===== config.mk =====
export PLATFORM = asap7
export DESIGN_NAME = detector_colision_flat
export DESIGN_NICKNAME = d
export VERILOG_FILES = /design/src/rtl/detector_colision_if.sv /design/src/rtl/detector_colision.sv /design/src/flat_wrapper.sv
export SDC_FILE = /design/constraint.sdc
export NUM_CORES = 1
export LEC_CHECK = 0
export ABC_AREA = 1
export BUFFER_PORTS_ARGS = -buffer_cell BUFx2_ASAP7_75t_R
export CORE_MARGIN = 1.5
export CORE_UTILIZATION = 52
export CORNER = BC
export CTS_CLUSTER_DIAMETER = 5
export CTS_CLUSTER_SIZE = 40
export DETAILED_ROUTE_END_ITERATION = 8
export HOLD_SLACK_MARGIN = 10.0
export PLACE_DENSITY = 0.78
export SLEW_MARGIN = 10
export SYNTH_ARGS = -nofsm -noshare
export SYNTH_HDL_FRONTEND = slang
export SYNTH_SLANG_ARGS = --single-unit

===== constraint.sdc =====
# times in ps, capacitances in fF
create_clock -name clk -period 175 [get_ports clk]
set_input_delay 35 -clock clk [delete_from_list [all_inputs] [get_ports clk]]
set_output_delay 35 -clock clk [all_outputs]
set_load 1 [all_outputs]

===== src/rtl/detector_colision_if.sv =====
// rtl/detector_colision_if.sv - signal bundle between the game logic and the collision detector
// Purpose: groups the game-state, obstacle and hero inputs with the
//          collision/score outputs of detector_colision.
// Signals:
//   presente       3  current game state (master -> slave)
//   clk_obstaculos 1  slow obstacle clock (master -> slave)
//   display_obs    7  hero-side obstacle digit segments (master -> slave)
//   heroe          7  hero segment pattern (master -> slave)
//   choque         1  one-clk pulse per counted collision (slave -> master)
//   vidas          2  remaining lives (slave -> master)
//   puntos         8  BCD score {tens, units} (slave -> master)
//   invulnerable   1  hits currently ignored (slave -> master)
//   gano           1  sticky win flag (slave -> master)
//   perdio         1  sticky loss flag (slave -> master)
interface detector_colision_if;
  logic [2:0] presente;
  logic       clk_obstaculos;
  logic [6:0] display_obs;
  logic [6:0] heroe;
  logic       choque;
  logic [1:0] vidas;
  logic [7:0] puntos;
  logic       invulnerable;
  logic       gano;
  logic       perdio;

  modport master (
    output presente, clk_obstaculos, display_obs, heroe,
    input  choque, vidas, puntos, invulnerable, gano, perdio
  );

  modport slave (
    input  presente, clk_obstaculos, display_obs, heroe,
    output choque, vidas, puntos, invulnerable, gano, perdio
  );
endinterface


===== src/rtl/detector_colision.sv =====
// rtl/detector_colision.sv - obstacle collision detector with lives and BCD score
// Purpose: once per clk_obstaculos period, checks the obstacle digit against
//          the hero pattern, charges lives on hits, scores passes in BCD and
//          raises sticky win/loss flags for the game state machine.
// Ports:
//   clk  1  system clock
//   rst  1  asynchronous reset, active-high
//   bus     detector_colision_if.slave (see interface file for signals)
module detector_colision #(
  parameter int         VIDAS     = 3,
  parameter int         INV_TICKS = 2,
  parameter logic [7:0] META      = 8'h20,
  parameter logic [2:0] OFF       = 3'd0,
  parameter logic [2:0] WLCM      = 3'd1,
  parameter logic [2:0] CH        = 3'd2,
  parameter logic [2:0] GAME      = 3'd3,
  parameter logic [2:0] WL        = 3'd4,
  parameter logic [2:0] PA        = 3'd5
) (
  input logic          clk,
  input logic          rst,
  detector_colision_if.slave bus
);

  typedef enum logic [1:0] {INIT, JUGANDO, INVULN, FIN} state_t;

  state_t     state_q, state_d;
  logic [1:0] vidas_q, vidas_d;
  logic [7:0] puntos_q, puntos_d;
  logic [1:0] cnt_q, cnt_d;
  logic       gano_q, gano_d;
  logic       perdio_q, perdio_d;
  logic       choque_q, choque_d;

  // [0],[1]: synchronizer; [2]: previous synchronized level for edge detect
  logic [2:0] sync_q;
  logic       tick;
  logic       eval_q;
  logic [6:0] obs_q, heroe_q;
  logic       hit, pass;
  logic [7:0] puntos_inc;

  assign tick = sync_q[1] & ~sync_q[2];

  always_ff @(posedge clk or posedge rst) begin
    if (rst) begin
      sync_q  <= 3'b000;
      eval_q  <= 1'b0;
      obs_q   <= 7'h00;
      heroe_q <= 7'h00;
    end else begin
      sync_q <= {sync_q[1:0], bus.clk_obstaculos};
      // Ticks outside GAME are dropped here rather than queued
      eval_q <= tick && (bus.presente == GAME);
      if (tick) begin
        obs_q   <= bus.display_obs;
        heroe_q <= bus.heroe;
      end
    end
  end

  assign hit  = eval_q && ((obs_q & heroe_q) != 7'h00);
  assign pass = eval_q && (obs_q != 7'h00) && !hit;

  always_comb begin
    puntos_inc = puntos_q;
    if (puntos_q[3:0] == 4'd9) puntos_inc = {puntos_q[7:4] + 4'd1, 4'd0};
    else                       puntos_inc = {puntos_q[7:4], puntos_q[3:0] + 4'd1};
  end

  always_ff @(posedge clk or posedge rst) begin
    if (rst) begin
      state_q  <= INIT;
      vidas_q  <= 2'(VIDAS);
      puntos_q <= 8'h00;
      cnt_q    <= 2'd0;
      gano_q   <= 1'b0;
      perdio_q <= 1'b0;
      choque_q <= 1'b0;
    end else begin
      state_q  <= state_d;
      vidas_q  <= vidas_d;
      puntos_q <= puntos_d;
      cnt_q    <= cnt_d;
      gano_q   <= gano_d;
      perdio_q <= perdio_d;
      choque_q <= choque_d;
    end
  end

  always_comb begin
    state_d  = state_q;
    vidas_d  = vidas_q;
    puntos_d = puntos_q;
    cnt_d    = cnt_q;
    gano_d   = gano_q;
    perdio_d = perdio_q;
    choque_d = 1'b0;
    case (bus.presente)
      OFF, WLCM, CH: begin
        state_d  = INIT;
        vidas_d  = 2'(VIDAS);
        puntos_d = 8'h00;
        cnt_d    = 2'd0;
        gano_d   = 1'b0;
        perdio_d = 1'b0;
      end
      GAME: begin
        case (state_q)
          INIT: state_d = JUGANDO;
          JUGANDO: begin
            if (hit) begin
              vidas_d  = vidas_q - 2'd1;
              choque_d = 1'b1;
              if (vidas_q == 2'd1) begin
                perdio_d = 1'b1;
                state_d  = FIN;
              end else begin
                cnt_d   = 2'(INV_TICKS);
                state_d = INVULN;
              end
            end else if (pass) begin
              puntos_d = puntos_inc;
              if (puntos_inc == META) begin
                gano_d  = 1'b1;
                state_d = FIN;
              end
            end
          end
          INVULN: begin
            if (eval_q) begin
              cnt_d = cnt_q - 2'd1;
              if (cnt_q == 2'd1) state_d = JUGANDO;
              if (pass) begin
                puntos_d = puntos_inc;
                // A win ends the game even while invulnerable
                if (puntos_inc == META) begin
                  gano_d  = 1'b1;
                  state_d = FIN;
                end
              end
            end
          end
          default: ;
        endcase
      end
      WL, PA: ;
      default: ;
    endcase
  end

  assign bus.choque       = choque_q;
  assign bus.vidas        = vidas_q;
  assign bus.puntos       = puntos_q;
  assign bus.invulnerable = (state_q == INVULN);
  assign bus.gano         = gano_q;
  assign bus.perdio       = perdio_q;

endmodule


===== src/flat_wrapper.sv =====
// flat-port wrapper written by rule: the top's interface ports become plain ports
module detector_colision_flat 
#(
  parameter int         VIDAS     = 3,
  parameter int         INV_TICKS = 2,
  parameter logic [7:0] META      = 8'h20,
  parameter logic [2:0] OFF       = 3'd0,
  parameter logic [2:0] WLCM      = 3'd1,
  parameter logic [2:0] CH        = 3'd2,
  parameter logic [2:0] GAME      = 3'd3,
  parameter logic [2:0] WL        = 3'd4,
  parameter logic [2:0] PA        = 3'd5
)
  (clk, rst, bus_presente, bus_clk_obstaculos, bus_display_obs, bus_heroe, bus_choque, bus_vidas, bus_puntos, bus_invulnerable, bus_gano, bus_perdio);
  detector_colision_if bus_i ();
  input logic clk;
  input logic rst;
  input wire logic [$bits(bus_i.presente)-1:0] bus_presente;
  input wire logic [$bits(bus_i.clk_obstaculos)-1:0] bus_clk_obstaculos;
  input wire logic [$bits(bus_i.display_obs)-1:0] bus_display_obs;
  input wire logic [$bits(bus_i.heroe)-1:0] bus_heroe;
  output wire logic [$bits(bus_i.choque)-1:0] bus_choque;
  output wire logic [$bits(bus_i.vidas)-1:0] bus_vidas;
  output wire logic [$bits(bus_i.puntos)-1:0] bus_puntos;
  output wire logic [$bits(bus_i.invulnerable)-1:0] bus_invulnerable;
  output wire logic [$bits(bus_i.gano)-1:0] bus_gano;
  output wire logic [$bits(bus_i.perdio)-1:0] bus_perdio;
  assign bus_i.presente = bus_presente;
  assign bus_i.clk_obstaculos = bus_clk_obstaculos;
  assign bus_i.display_obs = bus_display_obs;
  assign bus_i.heroe = bus_heroe;
  assign bus_choque = bus_i.choque;
  assign bus_vidas = bus_i.vidas;
  assign bus_puntos = bus_i.puntos;
  assign bus_invulnerable = bus_i.invulnerable;
  assign bus_gano = bus_i.gano;
  assign bus_perdio = bus_i.perdio;
  detector_colision #(.VIDAS(VIDAS), .INV_TICKS(INV_TICKS), .META(META), .OFF(OFF), .WLCM(WLCM), .CH(CH), .GAME(GAME), .WL(WL), .PA(PA)) u_core (.clk(clk), .rst(rst), .bus(bus_i));
endmodule

-- Word level (Yosys, flattened, before mapping)
Index checks and enable logic that the tools add are counted.
- reductions and logical operators: 16
- bitwise operators: 3
- add/sub/neg operators: 4
- eq/ne operators: 20
- mux-type cells: 37
- operator list (operator ; number):
    8-bit 2-to-1 mux ; 4
    8-bit one-hot mux with 2 select lines ; 2
    2-bit 2-to-1 mux ; 12
    2-bit one-hot mux with 2 select lines ; 4
    7-bit nonzero test ; 2
    1-bit 2-to-1 mux ; 11
    5-bit AND reduction ; 2
    3-bit != test, second input constant ; 3
    4-bit by 1-bit adder with 4-bit output, second input constant ; 2
    8-bit by 6-bit equality test with 1-bit output, second input constant ; 1
    4-bit AND reduction ; 2
    7-bit AND ; 1
    2-bit by 1-bit equality test with 1-bit output, second input constant ; 3
    3-bit by 2-bit equality test with 1-bit output, second input constant ; 2
    3-bit by 2-bit != test with 1-bit output, second input constant ; 2
    1-bit one-hot mux with 2 select lines ; 3
    2-bit one-hot mux with 3 select lines ; 1
    4-bit equality test, second input constant ; 1
    1-bit logical AND ; 4
    2-bit != test, second input constant ; 2
    4-bit by 2-bit != test with 1-bit output, second input constant ; 1
    4-bit by 3-bit != test with 1-bit output, second input constant ; 1
    4-bit != test, second input constant ; 1
    2-bit by 1-bit subtractor with 2-bit output, second input constant ; 2
    11 further kinds ; 11
- input bits: 20
- output and inout port bits: 14
- register bits: 35
- word-level logic and storage cells: 91

-- Depth between registers and ports, before layout
Gate-level depths: netlist of run 1.
- word-level depth: 9
- mapped depth: 12
- mapped depth without buffers: 11

-- Worst setup path before layout of run 1
No wires, ideal clock.
- path type: register to register
- start: register u_core.puntos_q[0], in the netlist u_core.bus.puntos[0]
- end: register u_core.state_q[1]
- clock period less this slack: 198.6 ps
- library setup time: 15.0 ps
- cell stages (with the launch flop): 13
- data required time: 160.0 ps
- path slack: -23.6 ps
- buffers on the path: 1
- data arrival time: 183.6 ps
- path through: DFFASRHQNx1 -> BUFx6f -> NOR2x2 -> INVx3 -> NOR2x1 -> NOR2x1 -> NOR2x1 -> NAND2x1 -> NOR2x1 -> NAND2x2 -> NAND3x2 -> AND2x4 -> AOI21x1
- longest elaborated chain between the ends: 8
- elaborated cells between the ends (all ways): 11
- classes of those cells: add/sub: 1; eq/ne: 3; mux: 6; reduce/logical: 1
- ends and longest elaborated chain (element ; RTL line ; RTL):
    start, declared ; detector_colision.sv:29 ; logic [7:0] puntos_q, puntos_d;
    start signal, assigned ; detector_colision.sv:83 ; puntos_q <= puntos_d;
    4-bit by 1-bit adder with 4-bit output / 4-bit equality test (equally long branches) ; detector_colision.sv:68, detector_colision.sv:67 ;
    8-bit 2-to-1 mux * ; detector_colision.sv:67 ; if (puntos_q[3:0] == 4'd9) puntos_inc = {puntos_q[7:4] + 4'd1, 4'd0};
    8-bit by 6-bit equality test with 1-bit output * ; detector_colision.sv:124, detector_colision.sv:137 ;
    2-bit 2-to-1 mux ; detector_colision.sv:137 ; if (puntos_inc == META) begin
    2-bit 2-to-1 mux ; detector_colision.sv:134 ; if (pass) begin
    2-bit 2-to-1 mux ; detector_colision.sv:131 ; if (eval_q) begin
    2-bit one-hot mux with 3 select lines ; detector_colision.sv:109 ; case (state_q)
    2-bit one-hot mux with 2 select lines ; detector_colision.sv:99 ; case (bus.presente)
    end signal, assigned ; detector_colision.sv:81 ; state_q <= state_d;
    end, declared ; detector_colision.sv:27 ; state_t state_q, state_d;
Mark *: on every way between the ends. The rest lies on a longest branch, timed or not. The select of a mux whose other input is x is not followed.
A chain may end at the register's enable or synchronous reset.

-- Worst setup path after layout of run 1
- start: register u_core.puntos_q[1], in the netlist u_core.bus.puntos[1]
- end: register u_core.state_q[1]
Same word-level chain as after synthesis.

==> results.yml, run 1 <==
floorplan:
  die_x_microns: 10.67
  core_sq_um: 55.51
  start_util_pct: 55.13
  ioPinCount: 34
  rows: 27
  dieHeight_microns: 10.67
  dieArea_sq_um: 113.9
logic_synthesis:
  yosysTopAreaCell: "DFFASRHQNx1"
  syn_area_per_cell_sq_um: 0.1385
  synth_top_cells_by_area: "DFFASRHQNx1, NAND2x1, NOR2x1, OAI21x1, OA21x2"
  synth_cells: 221
  ys.warnings.count: 1
  syn-cell-area_sq_um: 30.60
  yosys.cell_types.count: 29
  ys_seq_area_share_pct: 43.35
  ys_async_sr_fraction_pct: 100.0
  yosysMostFrequentCell: "DFFASRHQNx1"
  ys.flop_type: "DFFASRHQNx1"
  ys_ff_latch: 35
  synth_common_cells: "DFFASRHQNx1, NAND2x1, INVx1"
  synth_top_area_share_pct: 43.35
placement:
  pre_cts_slack_ps: -26.28
  hpwlAfterDp_microns: 484.1
  gp_congestion: 0.5420
  dp_cells: 396
  io_buffers: 33
clock_tree:
  cts-root-buf: "BUFx2"
  path_clk_slew_ps: 26
  clock_latency_ps: 39
  max-clock-path-buffers: 2
  cts.sinks: 35
  cts_tree: "done"
  cts_buffers: 5
  htreeDepth: 2
setup_path:
  cp_common_cell: "AOI21x1"
  rr_startpoint: "u_core.bus.puntos[1]"
  crit_chain: "AND2x2, NAND3x2, XOR2x1, AOI21x1, NAND2x2, NAND3x2, BUFx3, AOI21x1, AOI21x1"
  cp_max_fo: 6
  critPathCaptureType: "flip-flop"
  cp.required_ps: 202
  r2r-end: "u_core.state_q[1]"
  cp-start-kind: "flip-flop"
  path_class: "reg2reg"
  r2r_cells: 9
  rrSetupSlack_ps: -30
  cpMaxStageDelayCell: "DFFASRHQNx1"
  max_stage_delay_ps: 59
  arrival_ps: 232
drt:
  vias: 2365
  drt_pass1_iterations: 2
  drc_errors: 0
  wire_per_inst_microns: 1.438
  initialDrtViolationCount: 27
  finalWirelength_microns: 611
  wl_m2_microns: 223
  wl_m3_microns: 331
  antenna_left: 0
  wl_m4_microns: 42
  avgViaCountPerCell: 5.565
sta:
  whs_ps: 14.60
  fin_crit_ps: 205.0
  fin_ws_ps: -30.03
  slew_viol_final: 0
  rsz0062_at_grt: "true"
  fin_skew_ps: 4.139
  setup_violations: 17
  worst_pin_slew_ps: 77.99
  relSlewSlack_pct: 75.63
  setup_tns_ps: -258.6
  hold_viol: 0
  finalCritPeriodShare_pct: 117.2
  max_clock_freq_mhz: 4877
global_routing:
  grt_pass1_wl_microns: 1049
  grtUsageTotal_pct: 7.119
  gr-total-overflow: 0
  grt_pass1_vias: 2315
  grt_max_degree: 28
hold_path:
  min_path_type: "in2reg"
  hold_end: "u_core.obs_q[5]"
  hold_start: "bus_display_obs[5]"
  whs_path_depth: 3
final_layout:
  area_growth_syn_to_layout_pct: 45.64
  n_antenna_cell: 0
  drive_above_1_share_pct: 49.33
  fillers: 258
  fin_cells: 425
  finalNetCount: 390
  multiInputGateArea_sq_um: 15.64
  seqCellArea_sq_um: 13.27
status:
  failed_checks: "negative setup slack"
  status: "complete, but fails checks"
run:
  drv_cap: 0
power:
  peakVddDrop_mv: 5.391
  p_leak_uw: 0.02695
  powerDensity_nw_per_um2: 15500
report_power, final:
part | internal [uW] | total (uW) | switching (uW)
combinational | 115 | 215 | 99.7
sequential | 246 | 262 | 16.7
clock | 106 | 214 | 108
how the worst max path moves through the flow:
stage	from	endpoint	cells after the start
2_1_floorplan	u_core.bus.puntos[0]	u_core.state_q[0]	9
3_3_place_gp	u_core.bus.puntos[1]	u_core.state_q[1]	9
3_5_place_dp	u_core.bus.puntos[1]	u_core.state_q[0]	9
4_1_cts	u_core.bus.puntos[1]	u_core.state_q[0]	9
5_1_grt	u_core.bus.puntos[0]	u_core.state_q[1]	13
6_report	u_core.bus.puntos[1]	u_core.state_q[1]	9
cell usage in the layout (no fill, tap or decap), drive strengths merged:
cell	netlist	routed
OR3	1	1
OA21	15	15
NOR3	1	1
AND2	7	7
TIEHI	1	35
AO21	13	13
XNOR2	1	1
OAI21	15	15
NAND2	36	36
AND3	7	7
OAI22	1	1
OA22	2	2
DFFASRHQN	35	35
NOR2	26	26
BUF	6	121
INV	35	36
AND4	2	2
XOR2	4	4
NAND3	2	2
AOI21	11	11
layer usage:
layer / GRT usage [%] / share of wire [%] / vias to the layer above
M1: - / - / 954
M2: 14.33 / 36 / 1295
M3: 15.82 / 54 / 97
M4: 2.509 / 6.9 / 19
M5: 1.704 / 2.5 / 0
M6: 0 / 0 / 0
M7: 0 / 0 / -
registers in the layout, indices dropped and copies added, names as in the netlist:
| register | flops |
|---|---|
| u_core.sync_q | 3 |
| u_core.obs_q | 7 |
| u_core.bus.gano | 1 |
| u_core.bus.perdio | 1 |
| u_core.state_q | 2 |
| u_core.bus.choque | 1 |
| u_core.bus.puntos | 8 |
| u_core.bus.vidas | 2 |
| u_core.heroe_q | 7 |
| u_core.cnt_q | 2 |
| u_core.eval_q | 1 |
layout make-up:
| cell class | instances | area share [%] |
|---|---|---|
| clock buffers | 7 | 1.734 |
| inverters | 35 | 3.925 |
| clock inverters | 1 | 0.1636 |
| well taps | 54 | 3.533 |
| tie cells | 35 | 3.435 |
| multi-input cells | 144 | 35.10 |
| flip-flops and latches | 35 | 29.77 |
| repair buffers | 114 | 22.34 |
cells by family after synthesis:
logic type,Yosys count,share of synthesized area (%)
other,1,0.1429
AND/OR/NAND/NOR,82,26.49
AO/OA/AOI/OAI,57,20.06
XOR/XNOR,5,2.668
flip-flops,35,43.35
buffers and inverters,41,7.289
metrics by stage:
step	cell area (sq um)	total power [uW]	util (%)
finish	44.57	690.7	80.30
global route	44.57	707.9	80.30
CTS	43.89	684.4	79.06
detailed placement	41.33	462.0	74.47
global placement	41.33	459.4	74.47
floorplan	32.41	387.7	-
what timing repair did:
item | 4_1_cts | 5_1_grt
pin swaps | 12 | 8
resized for setup | 12 | 11
setup buffers | 5 | 4
setup endpoints to repair | 19 | 20
endpoints found under the hold margin | 21 | 0
hold buffers | 15 | 0
critical path: cells and delay by family (launching register included):
kind	cells	cell delay, ps
buffers and inverters	1	16
AO/OA/AOI/OAI	3	33
flip-flops	1	59
XOR/XNOR	1	22
AND/OR/NAND/NOR	4	61
No activity file was read; power rests on OpenSTA's default activity.
==> run 2, diff against run 1 <==
Settings changed: SKIP_CTS_REPAIR_TIMING set to 1.
==> run 2 against run 1 <==
The run still ends with negative setup slack unresolved. Clock-buffer cell count did not move. Maximum frequency hardly changed. Total power decreased by 0.15%. Sequential power barely moved. Non-clock buffer count fell by 1. Core utilization fell by 0.34 points. Clock skew fell by 0.23 ps. Critical endpoint unchanged. Largest power group unchanged.
==> results.yml, run 2 (same netlist as run 1, synthesis figures left out) <==
setup_path:
  r2r_cells: 9
  cp_max_fo: 6
  arrival_ps: 231
  max_stage_delay_ps: 59
  r2r-end: "u_core.state_q[1]"
  cp.required_ps: 202
  crit_chain: "AND2x2, NAND3x2, XOR2x1, AOI21x1, NAND2x2, NAND3x2, BUFx3, AOI21x1, AOI21x1"
  cp-start-kind: "flip-flop"
  path_class: "reg2reg"
  endpoint: "u_core.state_q[1]"
  cp_top_family: "simple AND/OR/NAND/NOR gates"
  rr_startpoint: "u_core.bus.puntos[1]"
  rrSetupSlack_ps: -30
  worstSetupPathDepth: 9
  cpMaxStageDelayCell: "DFFASRHQNx1"
  critPathCaptureType: "flip-flop"
  timing.critical_path.buf_inv: 1
  startpoint: "u_core.bus.puntos[1]"
  cp_common_cell: "AOI21x1"
sta:
  hold_viol: 0
  max_clock_freq_mhz: 4881
  fin_ws_ps: -29.86
  slew_viol_final: 0
  worst_pin_slew_ps: 78.79
  finalCritPeriodShare_pct: 117.1
  fin_skew_ps: 3.907
  relSlewSlack_pct: 75.38
  setup_violations: 18
  rsz0062_at_grt: "true"
  whs_ps: 14.42
  fin_crit_ps: 204.9
drt:
  wire_per_inst_microns: 1.441
  initialDrtViolationCount: 32
  drc_errors: 0
  drt_pass1_iterations: 3
  avgViaCountPerCell: 5.587
  finalWirelength_microns: 611
  antenna_left: 0
  vias: 2369
status:
  failed_checks: "negative setup slack"
  status: "complete, but fails checks"
power:
  p_leak_uw: 0.02664
  peakVddDrop_mv: 5.401
  powerDensity_nw_per_um2: 15540
final_layout:
  multiInputGateArea_sq_um: 15.59
  final_common_cell: "BUFx3"
  n_antenna_cell: 0
  drive_above_1_share_pct: 49.46
  largest_reg_flops: 8
  utilization_pct: 79.96
  layout_common_cells: "BUFx3, BUFx2, DFFASRHQNx1, TIEHIx1, NAND2x1"
  fillers: 255
  seqCellArea_sq_um: 13.27
  area_growth_syn_to_layout_pct: 45.02
  finalNetCount: 389
global_routing:
  grt_max_degree: 28
  grt_pass1_wl_microns: 975
  grt_pass1_vias: 2202
  gr-total-overflow: 0
  grtUsageTotal_pct: 6.633
clock_tree:
  cts_buffers: 5
  path_clk_slew_ps: 26
  cts_tree: "done"
  cts.sinks: 35
  htreeDepth: 2
  clock_latency_ps: 39
  cts-root-buf: "BUFx2"
  max-clock-path-buffers: 2
floorplan:
  dieArea_sq_um: 113.9
  core_sq_um: 55.51
  die_x_microns: 10.67
  dieHeight_microns: 10.67
  ioPinCount: 34
  rows: 27
  start_util_pct: 55.13
hold_path:
  min_path_type: "in2reg"
  hold_start: "bus_display_obs[5]"
  whs_path_depth: 3
placement:
  gp_congestion: 0.5420
  hpwlAfterDp_microns: 484.1
  io_buffers: 33
run:
  drv_cap: 0
run 2: cell types whose count changed in the layout (fill, tap and decap cells not counted):
cell,before,now
BUFx6f,11,10
INVx1,23,22
INVx2,9,10
AND2x2,5,6
AND2x4,2,1
run 2: how the worst min path moves through the flow:
stage,to
2_1_floorplan,u_core.sync_q[0]
4_1_cts,u_core.sync_q[0]
3_3_place_gp,u_core.sync_q[1]
3_5_place_dp,u_core.sync_q[1]
5_1_grt,u_core.obs_q[5]
6_report,u_core.obs_q[5]
run 2: per-stage QoR:
| stage | total power, uW | area [sq um] | setup slack [ps] | std cells | setup TNS [ps] |
|---|---|---|---|---|---|
| after CTS | 669.6 | 42.18 | -29.26 | 404 | -274.2 |
| after global placement | 459.4 | 41.33 | -22.34 | 396 | -248.0 |
| after global routing | 707.5 | 44.38 | -37.22 | 424 | -428.7 |
| after floorplan | 387.7 | 32.41 | -23.41 | 255 | -221.0 |
| final | 689.6 | 44.38 | -29.86 | 424 | -323.5 |
| after detailed placement | 462.0 | 41.33 | -26.28 | 396 | -281.7 |
run 2: final cells by class:
class	count	share of cell area, %
Multi-Input combinational cell	144	35.12
Clock inverter	1	0.1643
Tap cell	54	3.548
Clock buffer	7	1.741
Inverter	35	3.975
Sequential cell	35	29.89
Tie cell	35	3.449
Timing Repair Buffer	113	22.11
run 2: routing by layer:
metal / wire, microns / GRT usage (%) / share of wire [%]
M7: 0 / 0 / 0
M3: 336 / 14.31 / 55
M5: 15 / 1.704 / 2.5
M2: 214 / 13.71 / 35
M4: 46 / 2.401 / 7.5
M6: 0 / 0 / 0
run 2: tightest hold or removal path, stage by stage:
cell and delay [ps]:
BUFx2 10, AND3x1 10, AO21x1 12
run 2: report_power, final:
group	leakage [uW]	internal, uW	switching [uW]
clock network	0.000647	106	107
registers	0.00394	246	17.4
logic	0.0221	114	99.4
